### config.mk
export PLATFORM = asap7
export DESIGN_NAME = vectored_int_ctrl
export DESIGN_NICKNAME = d
export VERILOG_FILES = /design/src/rtl/vectored_int_pkg.sv /design/src/rtl/vectored_int_prio_enc.sv /design/src/rtl/vectored_int_ctrl.sv
export SDC_FILE = /design/constraint.sdc
export NUM_CORES = 1
export LEC_CHECK = 0
export BUFFER_PORTS_ARGS = -buffer_cell BUFx2_ASAP7_75t_R
export CAP_MARGIN = 20
export CELL_PAD_IN_SITES_DETAIL_PLACEMENT = 1
export CELL_PAD_IN_SITES_GLOBAL_PLACEMENT = 1
export CORE_MARGIN = 1.5
export CORE_UTILIZATION = 25
export CORNER = BC
export CTS_BUF_LIST = BUFx8_ASAP7_75t_R
export DETAILED_ROUTE_END_ITERATION = 10
export GPL_TIMING_DRIVEN = 0
export PLACE_DENSITY = 0.63
export SYNTH_ARGS = -nofsm -noshare
export SYNTH_HDL_FRONTEND = slang
export SYNTH_SLANG_ARGS = --single-unit
### constraint.sdc
# times in ps, capacitances in fF
create_clock -name clk -period 350 [get_ports clk]
set_input_delay 35 -clock clk [delete_from_list [all_inputs] [get_ports clk]]
set_output_delay 35 -clock clk [all_outputs]
set_load 0.5 [all_outputs]
### src/rtl/vectored_int_pkg.sv
// Shared types and helpers for the vectored interrupt controller.
package vectored_int_pkg;

  typedef enum logic {
    ST_IDLE    = 1'b0,
    ST_SERVICE = 1'b1
  } state_t;

  localparam logic [31:0] VEC_BASE_DEFAULT = 32'hFFFF_FFFC;

  // Highest set bit of a (zero-extended) source vector; returns 0 when empty.
  function automatic logic [4:0] highest_set_idx(input logic [31:0] vec);
    logic [4:0] idx;
    idx = 5'd0;
    for (int i = 0; i < 32; i++) begin
      if (vec[i]) begin
        idx = i[4:0];
      end else begin
        idx = idx;
      end
    end
    return idx;
  endfunction

endpackage

### src/rtl/vectored_int_prio_enc.sv
// Fixed-priority encoder: highest-numbered request wins.
module vectored_int_prio_enc
  import vectored_int_pkg::*;
#(
  parameter int N  = 4,
  parameter int IW = 2
) (
  input  logic [N-1:0]  req,
  output logic [IW-1:0] idx,
  output logic          any_set
);

  logic [31:0] req_ext_s;
  logic [4:0]  idx_full_s;

  // Zero-extend to the helper's fixed width and trim the result back.
  always_comb begin
    req_ext_s  = 32'(req);
    idx_full_s = highest_set_idx(req_ext_s);
    idx        = IW'(idx_full_s);
    any_set    = |req;
  end

endmodule

### src/rtl/vectored_int_ctrl.sv
// Vectored interrupt controller: latches done events, masks, prioritises and serves one vector per ack.
// Define VECTORED_INT_LEVEL_EN for level-sensitive sources (no pending latch, no edge detect).
module vectored_int_ctrl
  import vectored_int_pkg::*;
#(
  parameter int          NUM_SRC  = 4,
  parameter int          IDX_W    = $clog2(NUM_SRC),
  parameter logic [31:0] VEC_BASE = VEC_BASE_DEFAULT
) (
  input  logic               clk,
  input  logic               rst,
  input  logic [NUM_SRC-1:0] done,
  input  logic               mask_we,
  input  logic [NUM_SRC-1:0] mask_wdata,
  input  logic               int_ack,
  output logic               int_req,
  output logic               int_valid,
  output logic [31:0]        int_addr,
  output logic [NUM_SRC-1:0] pending,
  output logic [NUM_SRC-1:0] mask
);

  logic [NUM_SRC-1:0] mask_r;
  logic [NUM_SRC-1:0] eligible_s;
  logic [IDX_W-1:0]   win_idx_s;
  logic               win_any_s;
  logic               capture_s;
  state_t             state_r, state_n_s;
  logic [IDX_W-1:0]   vec_idx_r, vec_idx_n_s;
  logic               int_req_r, int_req_n_s;
  logic               int_valid_r, int_valid_n_s;
  logic [31:0]        int_addr_r, int_addr_n_s;

  assign capture_s = (state_r == ST_IDLE) && int_ack && win_any_s;

`ifdef VECTORED_INT_LEVEL_EN
  assign eligible_s = done & mask_r;
  assign pending    = done;
`else
  logic [NUM_SRC-1:0] pending_r, done_q_r, rise_s, clr_s;

  assign rise_s     = done & ~done_q_r;
  assign clr_s      = capture_s ? (NUM_SRC'(1) << win_idx_s) : '0;
  assign eligible_s = pending_r & mask_r;
  assign pending    = pending_r;

  // Edge detector and pending latch; a new rise beats a same-cycle clear.
  always_ff @(posedge clk) begin
    if (rst) begin
      done_q_r  <= '0;
      pending_r <= '0;
    end else begin
      done_q_r  <= done;
      pending_r <= (pending_r & ~clr_s) | rise_s;
    end
  end
`endif

  vectored_int_prio_enc #(
    .N  (NUM_SRC),
    .IW (IDX_W)
  ) u_prio_enc (
    .req     (eligible_s),
    .idx     (win_idx_s),
    .any_set (win_any_s)
  );

  // Mask register and FSM/output state.
  always_ff @(posedge clk) begin
    if (rst) begin
      mask_r      <= '1;
      state_r     <= ST_IDLE;
      vec_idx_r   <= '0;
      int_req_r   <= 1'b0;
      int_valid_r <= 1'b0;
      int_addr_r  <= VEC_BASE;
    end else begin
      mask_r      <= mask_we ? mask_wdata : mask_r;
      state_r     <= state_n_s;
      vec_idx_r   <= vec_idx_n_s;
      int_req_r   <= int_req_n_s;
      int_valid_r <= int_valid_n_s;
      int_addr_r  <= int_addr_n_s;
    end
  end

  // Next-state and registered-output logic; int_addr holds its last vector outside capture.
  always_comb begin
    state_n_s     = state_r;
    vec_idx_n_s   = vec_idx_r;
    int_req_n_s   = 1'b0;
    int_valid_n_s = int_valid_r;
    int_addr_n_s  = int_addr_r;
    case (state_r)
      ST_IDLE: begin
        if (capture_s) begin
          state_n_s     = ST_SERVICE;
          vec_idx_n_s   = win_idx_s;
          int_valid_n_s = 1'b1;
          int_addr_n_s  = VEC_BASE | 32'(win_idx_s);
        end else begin
          int_req_n_s   = win_any_s;
          int_valid_n_s = 1'b0;
        end
      end
      ST_SERVICE: begin
        if (!int_ack) begin
          state_n_s     = ST_IDLE;
          int_valid_n_s = 1'b0;
        end else begin
          int_valid_n_s = 1'b1;
        end
      end
      default: begin
        state_n_s     = ST_IDLE;
        int_valid_n_s = 1'b0;
      end
    endcase
  end

  assign int_req   = int_req_r;
  assign int_valid = int_valid_r;
  assign int_addr  = int_addr_r;
  assign mask      = mask_r;

endmodule

==> metrics.csv, run 1 <==
stage,metric,value,unit
outcome,outcome,completed,
clock_tree,holdBufCountCts,0,
clock_tree,cts.repair.resized,0,
floorplan,core,46.7,µm²
synthesis,synth-warning-count,1,
place,dpl.hpwl,255,µm
worst_setup_path,crit_path_end_kind,output pin,
detailed_routing,wl,283,µm
worst_setup_path,crit_slowest_cell,DFFHQNx1,
global_route,grt-ovfl-total,0,
worst_setup_path,arrival,111,ps
pwr,p_sw,0.0444,mW
worst_setup_path,worstSetupPathType,flop to output pin,
cells_and_area,final_common_cell,BUFx2,
synthesis,synth_cell_type_count,22,
synthesis,seq_area_frac_synth,38.4,%
sta,min_period,146,ps
floorplan,fp-row-count,25,
pwr,internal_power,0.149,mW
pwr,powerDensity,11200,mW/mm²
cells_and_area,syn_to_final_growth,41.4,%
floorplan,fp.dieH,9.97,µm
global_route,grt_usage,3.62,%
detailed_routing,drt_first_pass_iters,2,
cells_and_area,instances_no_fill,212,
sta,fin_crit_sh,41.6,%
synthesis,syn_inst,107,
synthesis,synthSimpleGateAreaFrac,20.0,%
pwr,seqPwrFrac,40.8,%
worst_setup_path,cp_max_fo,6,
cells_and_area,mostFrequentLayoutCells,"52 x BUFx2, 30 x TIEHIx1, 16 x DFFHQNx1, 14 x INVx1",
sta,worst_slew_pin_slew,45.9,ps
global_route,grtUsagem4,2.98,%
synthesis,syn-mean-instance-area,0.114,µm²
floorplan,dieArea,99.5,µm²
cells_and_area,num_antenna_cells,0,
global_route,top_usage_layer,M2,
floorplan,pin_count,54,
place,dp_cells,208,
global_route,use_m3,6.35,%
clock_tree,cts.path.max_buffers,2,
detailed_routing,ant_nets,0,
synthesis,synth_compound_area_share,15.7,%
pwr,p_clk_share,39.4,%
detailed_routing,vias,892,
clock_tree,cts_buffers,3,
cells_and_area,drive_gt1_share,48.8,%
detailed_routing,route.detailed.drc,0,
clock_tree,cts_tree,done,
worst_setup_path,cp-start-kind,flop,
detailed_routing,wire_per_inst,1.33,µm
sta,relSlewSlack,85.7,%
pwr,peakVddDrop,2.59,mV
sta,setup_viol,0,
clock_tree,clkSlewWorstSetupHoldPaths,11,ps
floorplan,start_util,26.1,%
detailed_routing,dr.first_iter.drc_count,12,
worst_setup_path,crit_required,315,ps
worst_setup_path,path_cells,INVx1 > BUFx2,
clock_tree,clk_latency,34,ps
pwr,p_sw_share,23.0,%
place,finalWeightedCongestion,0.492,
min_path,hp-class,input port to flop,
sta,hold_violations,0,
global_route,m2_usage,6.97,%
pwr,power_frac_comb,19.8,%
synthesis,synth_adder_area_share,0,%
worst_setup_path,slowest_delay,51,ps
sta,clock_skew,1.39,ps
worst_setup_path,crit_family,flip-flops,
detailed_routing,avgViaCountPerCell,4.21,
global_route,grt_pass1_vias,911,
global_route,grt_pass1_wl,448,µm
flow_run,drv_cap,0,
clock_tree,ctsRootBufferMaster,BUFx8,
place,port_buffers,22,
synthesis,synth-xor-area-share,0,%
sta,slew_viol_final,0,
synthesis,syn-cell-area,12.2,µm²
synthesis,synth.top_cells.by_area,"DFFHQNx1 38%, BUFx2 18%, INVx1 5.0%, NAND2x1 5.0%, OR2x2 5.0%",
sta,fin_setup_tns,0,ps
synthesis,yosysTopAreaCellShare,38.4,%
pwr,leakagePower,11.2,nW
synthesis,yosys_register_bits,16,
global_route,grt_max_degree,11,
clock_tree,clock-sinks,16,
synthesis,synth_comb_area_leader,buffers and inverters,
sta,fmax,6860,MHz
sta,rsz0062_at_grt,no,
clock_tree,htree_levels,1,
worst_setup_path,path_buf_inv,2,
cells_and_area,nets,175,
synthesis,synth.largest_area_cell,DFFHQNx1,
floorplan,fp.dieW,9.97,µm
clock_tree,postCtsSetupBuffers,0,
==> per-stage QoR <==
| step | total power [mW] | setup WS [ps] | hold slack (ps) | util (%) | instance area [µm²] |
|---|---|---|---|---|---|
| global placement | 0.118 | 213 | 35.3 | 35.3 | 16.5 |
| floorplan | 0.109 | 219 | 34.9 | - | 13.4 |
| global route | 0.199 | 200 | 8.21 | 36.8 | 17.2 |
| detailed placement | 0.119 | 212 | 36.1 | 35.3 | 16.5 |
| CTS | 0.194 | 204 | 8.30 | 36.8 | 17.2 |
| finish | 0.193 | 204 | 8.78 | 36.8 | 17.2 |
==> cell families (layout without fill, tap and decap cells) <==
family          after synthesis  count (layout)
buf+inv                      47              73
simple gates                 26              26
compound gates               17              17
flops                        16              16
other cells                   1              30
==> power by group through the flow <==
| stage | registers (mW) | logic, mW | clock network [mW] |
|---|---|---|---|
| after floorplan | 0.0801 | 0.0288 | 0 |
| after global placement | 0.0807 | 0.0376 | 0 |
| after detailed placement | 0.0808 | 0.0380 | 0 |
| after CTS | 0.0789 | 0.0381 | 0.0767 |
| after global routing | 0.0791 | 0.0409 | 0.0789 |
| final | 0.0788 | 0.0382 | 0.0761 |
==> cell type report <==
class / instances / area (µm²)
clock buffers: 4 / 0.700
well taps: 50 / 1.46
flip-flops and latches: 16 / 4.67
inverters: 15 / 0.685
fillers: 333 / 29.5
plain buffers: 32 / 2.42
multi-input cells: 43 / 4.34
repair buffers: 22 / 1.60
tie cells: 30 / 1.31
==> synthesized netlist by cell type, drive strengths merged <==
master  number
OR4          1
OA211        2
OR2          7
AO32         3
NAND2        7
OA21         3
AOI21        1
NOR2         2
TIEHI        1
AO21         6
AND2         7
AND4         1
OA222        1
INV         15
NAND3        1
DFFHQN      16
BUF         32
AOI221       1
==> per-layer routing <==
metal | wire [µm] | vias up | share of wire, %
M7 | 0 | - | 0
M6 | 0 | 0 | 0
M5 | 14 | 0 | 4.9
M4 | 39 | 24 | 14
M3 | 114 | 66 | 40
M2 | 114 | 415 | 40
M1 | - | 387 | -
==> path summary, 6_finish.rpt <==
kind	startpoint	endpoint	slack, ps	cells after the start
max	mask[3]$_SDFFE_PP1P_	mask[3]	204	2
min	rst	pending[2]$_SDFF_PP0_	9	2
max reg2reg	mask[3]$_SDFFE_PP1P_	int_req$_SDFF_PP0_	216	3
min reg2reg	done_q_r[1]$_SDFF_PP0_	pending[1]$_SDFF_PP0_	36	1
==> registers in the layout, summed over array words and instances (netlist names) <==
| signal | flops |
|---|---|
| done_q_r | 4 |
| int_addr | 2 |
| int_req | 1 |
| int_valid | 1 |
| mask | 4 |
| pending | 4 |
Note: power is estimated with default switching activity, not from simulation.
==> inputs of run 2 (changes only) <==
--- a/config.mk
+++ b/config.mk
@@ -5,6 +5,7 @@
 export SDC_FILE = /design/constraint.sdc
 export NUM_CORES = 1
 export LEC_CHECK = 0
+export ABC_AREA = 1
 export BUFFER_PORTS_ARGS = -buffer_cell BUFx2_ASAP7_75t_R
 export CAP_MARGIN = 20
 export CELL_PAD_IN_SITES_DETAIL_PLACEMENT = 1
==> constraint.sdc (replaced) <==
# times in ps, capacitances in fF
create_clock -name clk -period 143 [get_ports clk]
set_input_delay 14.3 -clock clk [delete_from_list [all_inputs] [get_ports clk]]
set_output_delay 14.3 -clock clk [all_outputs]
set_load 0.5 [all_outputs]
==> run 2 against run 1 <==
Net effect: routed wire length is 2.1% higher; worst hold slack got worse by 7.9 ps; core utilization up 2.1 points; synthesized cell count increased by 4.7%; die area increased by 3.2%; first-iteration DRC count decreased by 50%; critical path type is now flop to flop.
==> metrics.csv, run 2 <==
stage,metric,value,unit,change
clock_tree,postCtsSetupBuffers,0,,unchanged
worst_setup_path,worstSetupPathType,flop to flop,,was flop to output pin
synthesis,seq_area_frac_synth,36.7,%,was 38.4%
worst_setup_path,arrival,160,ps,was 111 ps
clock_tree,cts.path.max_buffers,2,,unchanged
global_route,grt-ovfl-total,0,,unchanged
floorplan,dieArea,103,µm²,was 99.5 µm²
sta,fin_setup_tns,0,ps,unchanged
sta,hold_violations,0,,unchanged
detailed_routing,vias,952,,was 892
pwr,p_clk_share,37.3,%,was 39.4%
place,pre_cts_ws,3.14,ps,was 212 ps
sta,worst_slack,8.69,ps,was 204 ps
synthesis,yosysTopAreaCellShare,36.7,%,was 38.4%
clock_tree,clkSlewWorstSetupHoldPaths,10,ps,was 11 ps
detailed_routing,avgViaCountPerCell,4.16,,was 4.21
synthesis,synth.most_common_cell,BUFx2,,unchanged
cells_and_area,fin_area,18.6,µm²,was 17.2 µm²
detailed_routing,wl,289,µm,was 283 µm
global_route,grtUsagem4,2.38,%,was 2.98%
sta,rsz0062_at_grt,no,,unchanged
clock_tree,htree_levels,1,,unchanged
worst_setup_path,cp-start-kind,flop,,unchanged
pwr,seqPwrFrac,39.6,%,was 40.8%
sta,fin_crit_sh,93.9,%,
synthesis,yosys-top-cells-count,"31 x BUFx2, 16 x DFFHQNx1, 16 x INVx1",,"was 30 x BUFx2, 16 x DFFHQNx1, 14 x INVx1"
floorplan,fp.dieH,10.1,µm,was 9.97 µm
pwr,internal_power,0.368,mW,was 0.149 mW
synthesis,synthFlopType,DFFHQNx1,,unchanged
sta,worst_slew_pin_slew,43.9,ps,was 45.9 ps
global_route,top_usage_layer,M3,,was M2
worst_setup_path,rr_endpoint,int_req$_SDFF_PP0_,,unchanged
synthesis,yosys_register_bits,16,,unchanged
cells_and_area,final_common_cell,BUFx2,,unchanged
detailed_routing,wire_per_inst,1.26,µm,was 1.33 µm
min_path,hp-class,input port to flop,,unchanged
sta,setup_viol,0,,unchanged
min_path,hold_depth,2,,unchanged
cells_and_area,mostFrequentLayoutCells,"65 x BUFx2, 30 x TIEHIx1, 16 x INVx1, 16 x DFFHQNx1",,"was 52 x BUFx2, 30 x TIEHIx1, 16 x DFFHQNx1, 14 x INVx1"
floorplan,fp-row-count,25,,unchanged
min_path,worstHoldStart,mask_we,,was rst
pwr,leakagePower,11.5,nW,was 11.2 nW
floorplan,fp.dieW,10.1,µm,was 9.97 µm
detailed_routing,drt_first_pass_iters,3,,was 2
floorplan,start_util,26.6,%,was 26.1%
cells_and_area,instances_no_fill,229,,was 212
cells_and_area,syn_to_final_growth,46.4,%,was 41.4%
global_route,grt_usage,3.70,%,was 3.62%
clock_tree,cts_tree,done,,unchanged
synthesis,syn-mean-instance-area,0.114,µm²,about the same
worst_setup_path,crit_required,169,ps,was 315 ps
global_route,grt_pass1_vias,1008,,was 911
pwr,power_frac_comb,23.0,%,was 19.8%
cells_and_area,num_antenna_cells,0,,unchanged
sta,relSlewSlack,86.3,%,was 85.7%
synthesis,syn_inst,112,,was 107
global_route,use_m3,7.76,%,was 6.35%
worst_setup_path,r2r_cells,4,,was 3
global_route,grt_max_degree,11,,unchanged
global_route,grt_pass1_wl,473,µm,was 448 µm
pwr,peakVddDrop,5.28,mV,was 2.59 mV
clock_tree,ctsRootBufferMaster,BUFx8,,unchanged
pwr,p_sw,0.126,mW,was 0.0444 mW
cells_and_area,fillers,356,,was 333
sta,slew_viol_final,0,,unchanged
detailed_routing,route.detailed.drc,0,,unchanged
clock_tree,cts_buffers,3,,unchanged
synthesis,async_reset_ff_share,0,%,unchanged
pwr,power,0.494,mW,was 0.193 mW
place,finalWeightedCongestion,0.500,,was 0.492
detailed_routing,dr.first_iter.drc_count,6,,was 12
cells_and_area,nets,192,,was 175
flow_run,drv_cap,0,,unchanged
sta,fmax,7450,MHz,
worst_setup_path,crit_path_end_kind,flop,,was output pin
place,port_buffers,21,,was 22
outcome,outcome,completed,,unchanged
global_route,m2_usage,6.59,%,was 6.97%
worst_setup_path,cp_max_fo,5,,was 6
pwr,powerDensity,26500,mW/mm²,was 11200 mW/mm²
sta,clock_skew,1.14,ps,was 1.39 ps
cells_and_area,drive_gt1_share,46.4,%,was 48.8%
sta,min_period,134,ps,
worst_setup_path,rrSetupSlack,9,ps,was 216 ps
synthesis,syn-cell-area,12.7,µm²,was 12.2 µm²
synthesis,synth-warning-count,1,,unchanged
place,place_area,17.0,µm²,was 16.5 µm²
min_path,min_to,mask[0]$_SDFFE_PP1P_,,was pending[2]$_SDFF_PP0_
pwr,p_sw_share,25.5,%,was 23.0%
synthesis,synth.top_cells.by_area,"DFFHQNx1 37%, BUFx2 18%, OAI21x1 8.3%, AOI21x1 6.4%, NAND2x1 6.2%",,"was DFFHQNx1 38%, BUFx2 18%, INVx1 5.0%, NAND2x1 5.0%, OR2x2 5.0%"
worst_setup_path,r2r_start,mask[3]$_SDFFE_PP1P_,,unchanged
place,dp_cells,212,,was 208
clock_tree,clock-sinks,16,,unchanged
floorplan,core,47.7,µm²,was 46.7 µm²
synthesis,synth_cell_type_count,18,,was 22
clock_tree,clk_latency,33,ps,was 34 ps
floorplan,pin_count,54,,unchanged
place,dpl.hpwl,256,µm,was 255 µm
synthesis,synth.largest_area_cell,DFFHQNx1,,unchanged
detailed_routing,ant_nets,0,,unchanged
==> run 2: changes by cell type in the layout (fill, tap and decap cells not counted), sizes merged, moves of 5 or more <==
cell,delta
OAI21,+9
OR2,-7
AOI21,+6
AO21,-5
BUF,+12
NOR2,+5
==> run 2: final cells by class <==
type	count	area [µm²]	area share [%]
inverter	18	0.875	4.70
sequential	16	4.67	25.1
timing repair buffer	34	2.48	13.3
tie	30	1.31	7.05
multi-input combinational	45	4.72	25.4
buffer	32	2.41	12.9
clock buffer	4	0.700	3.76
tap	50	1.46	7.83
==> run 2: power by group through the flow <==
| stage | Clock, mW | Combinational, mW | Sequential, mW |
|---|---|---|---|
| 2_1_floorplan | 0 | 0.0813 | 0.199 |
| 3_3_place_gp | 0 | 0.104 | 0.200 |
| 3_5_place_dp | 0 | 0.105 | 0.200 |
| 4_1_cts | 0.187 | 0.114 | 0.196 |
| 5_1_grt | 0.191 | 0.122 | 0.197 |
| 6_report | 0.184 | 0.114 | 0.196 |
==> run 2: critical path, stage by stage, from the launching register on <==
cell      delay (ps)
DFFHQNx1          51
OAI22x1           30
NOR2x2            17
INVx2              8
AND3x2            20
==> run 2: stage by stage <==
stage,hold WS [ps],util [%]
after floorplan,16.5,-
after global placement,26.9,35.5
after detailed placement,27.3,35.5
after CTS,0.230,39.0
after global routing,1.76,39.0
final,0.844,39.0
==> run 2: worst max-delay path by stage <==
stage                     cells after the start  slack, ps            startpoint                        to
after CTS                                     4          8  mask[3]$_SDFFE_PP1P_        int_req$_SDFF_PP0_
after global routing                          4          4  mask[3]$_SDFFE_PP1P_  int_addr[0]$_SDFFE_PP0P_
after floorplan                               4         11  mask[3]$_SDFFE_PP1P_        int_req$_SDFF_PP0_
after detailed placement                      4          3  mask[3]$_SDFFE_PP1P_        int_req$_SDFF_PP0_
after global placement                        4          4  mask[3]$_SDFFE_PP1P_        int_req$_SDFF_PP0_
final                                         4          9  mask[3]$_SDFFE_PP1P_        int_req$_SDFF_PP0_
==> run 2: logic make-up (layout without fill, tap and decap cells) <==
logic type | count (synthesis) | after routing | share of synthesized area, %
AO/OA/AOI/OAI | 22 | 22 | 20.3
other | 1 | 30 | 0.344
flip-flops | 16 | 16 | 36.7
AND/OR/NAND/NOR | 23 | 23 | 16.9
buffers and inverters | 50 | 88 | 25.8
==> run 2: timing repair <==
item,CTS,global route
resized for setup,0,0
hold buffers,13,0
endpoints found under the setup margin,0,0
endpoints found under the hold margin,11,0
==> run 2: per-layer routing <==
metal	wire length (µm)	share of wire (%)	vias to the layer above
M6	0	0	0
M4	25	8.7	32
M7	0	0	-
M3	142	49	57
M2	102	35	449
M1	-	-	414
M5	17	5.9	0
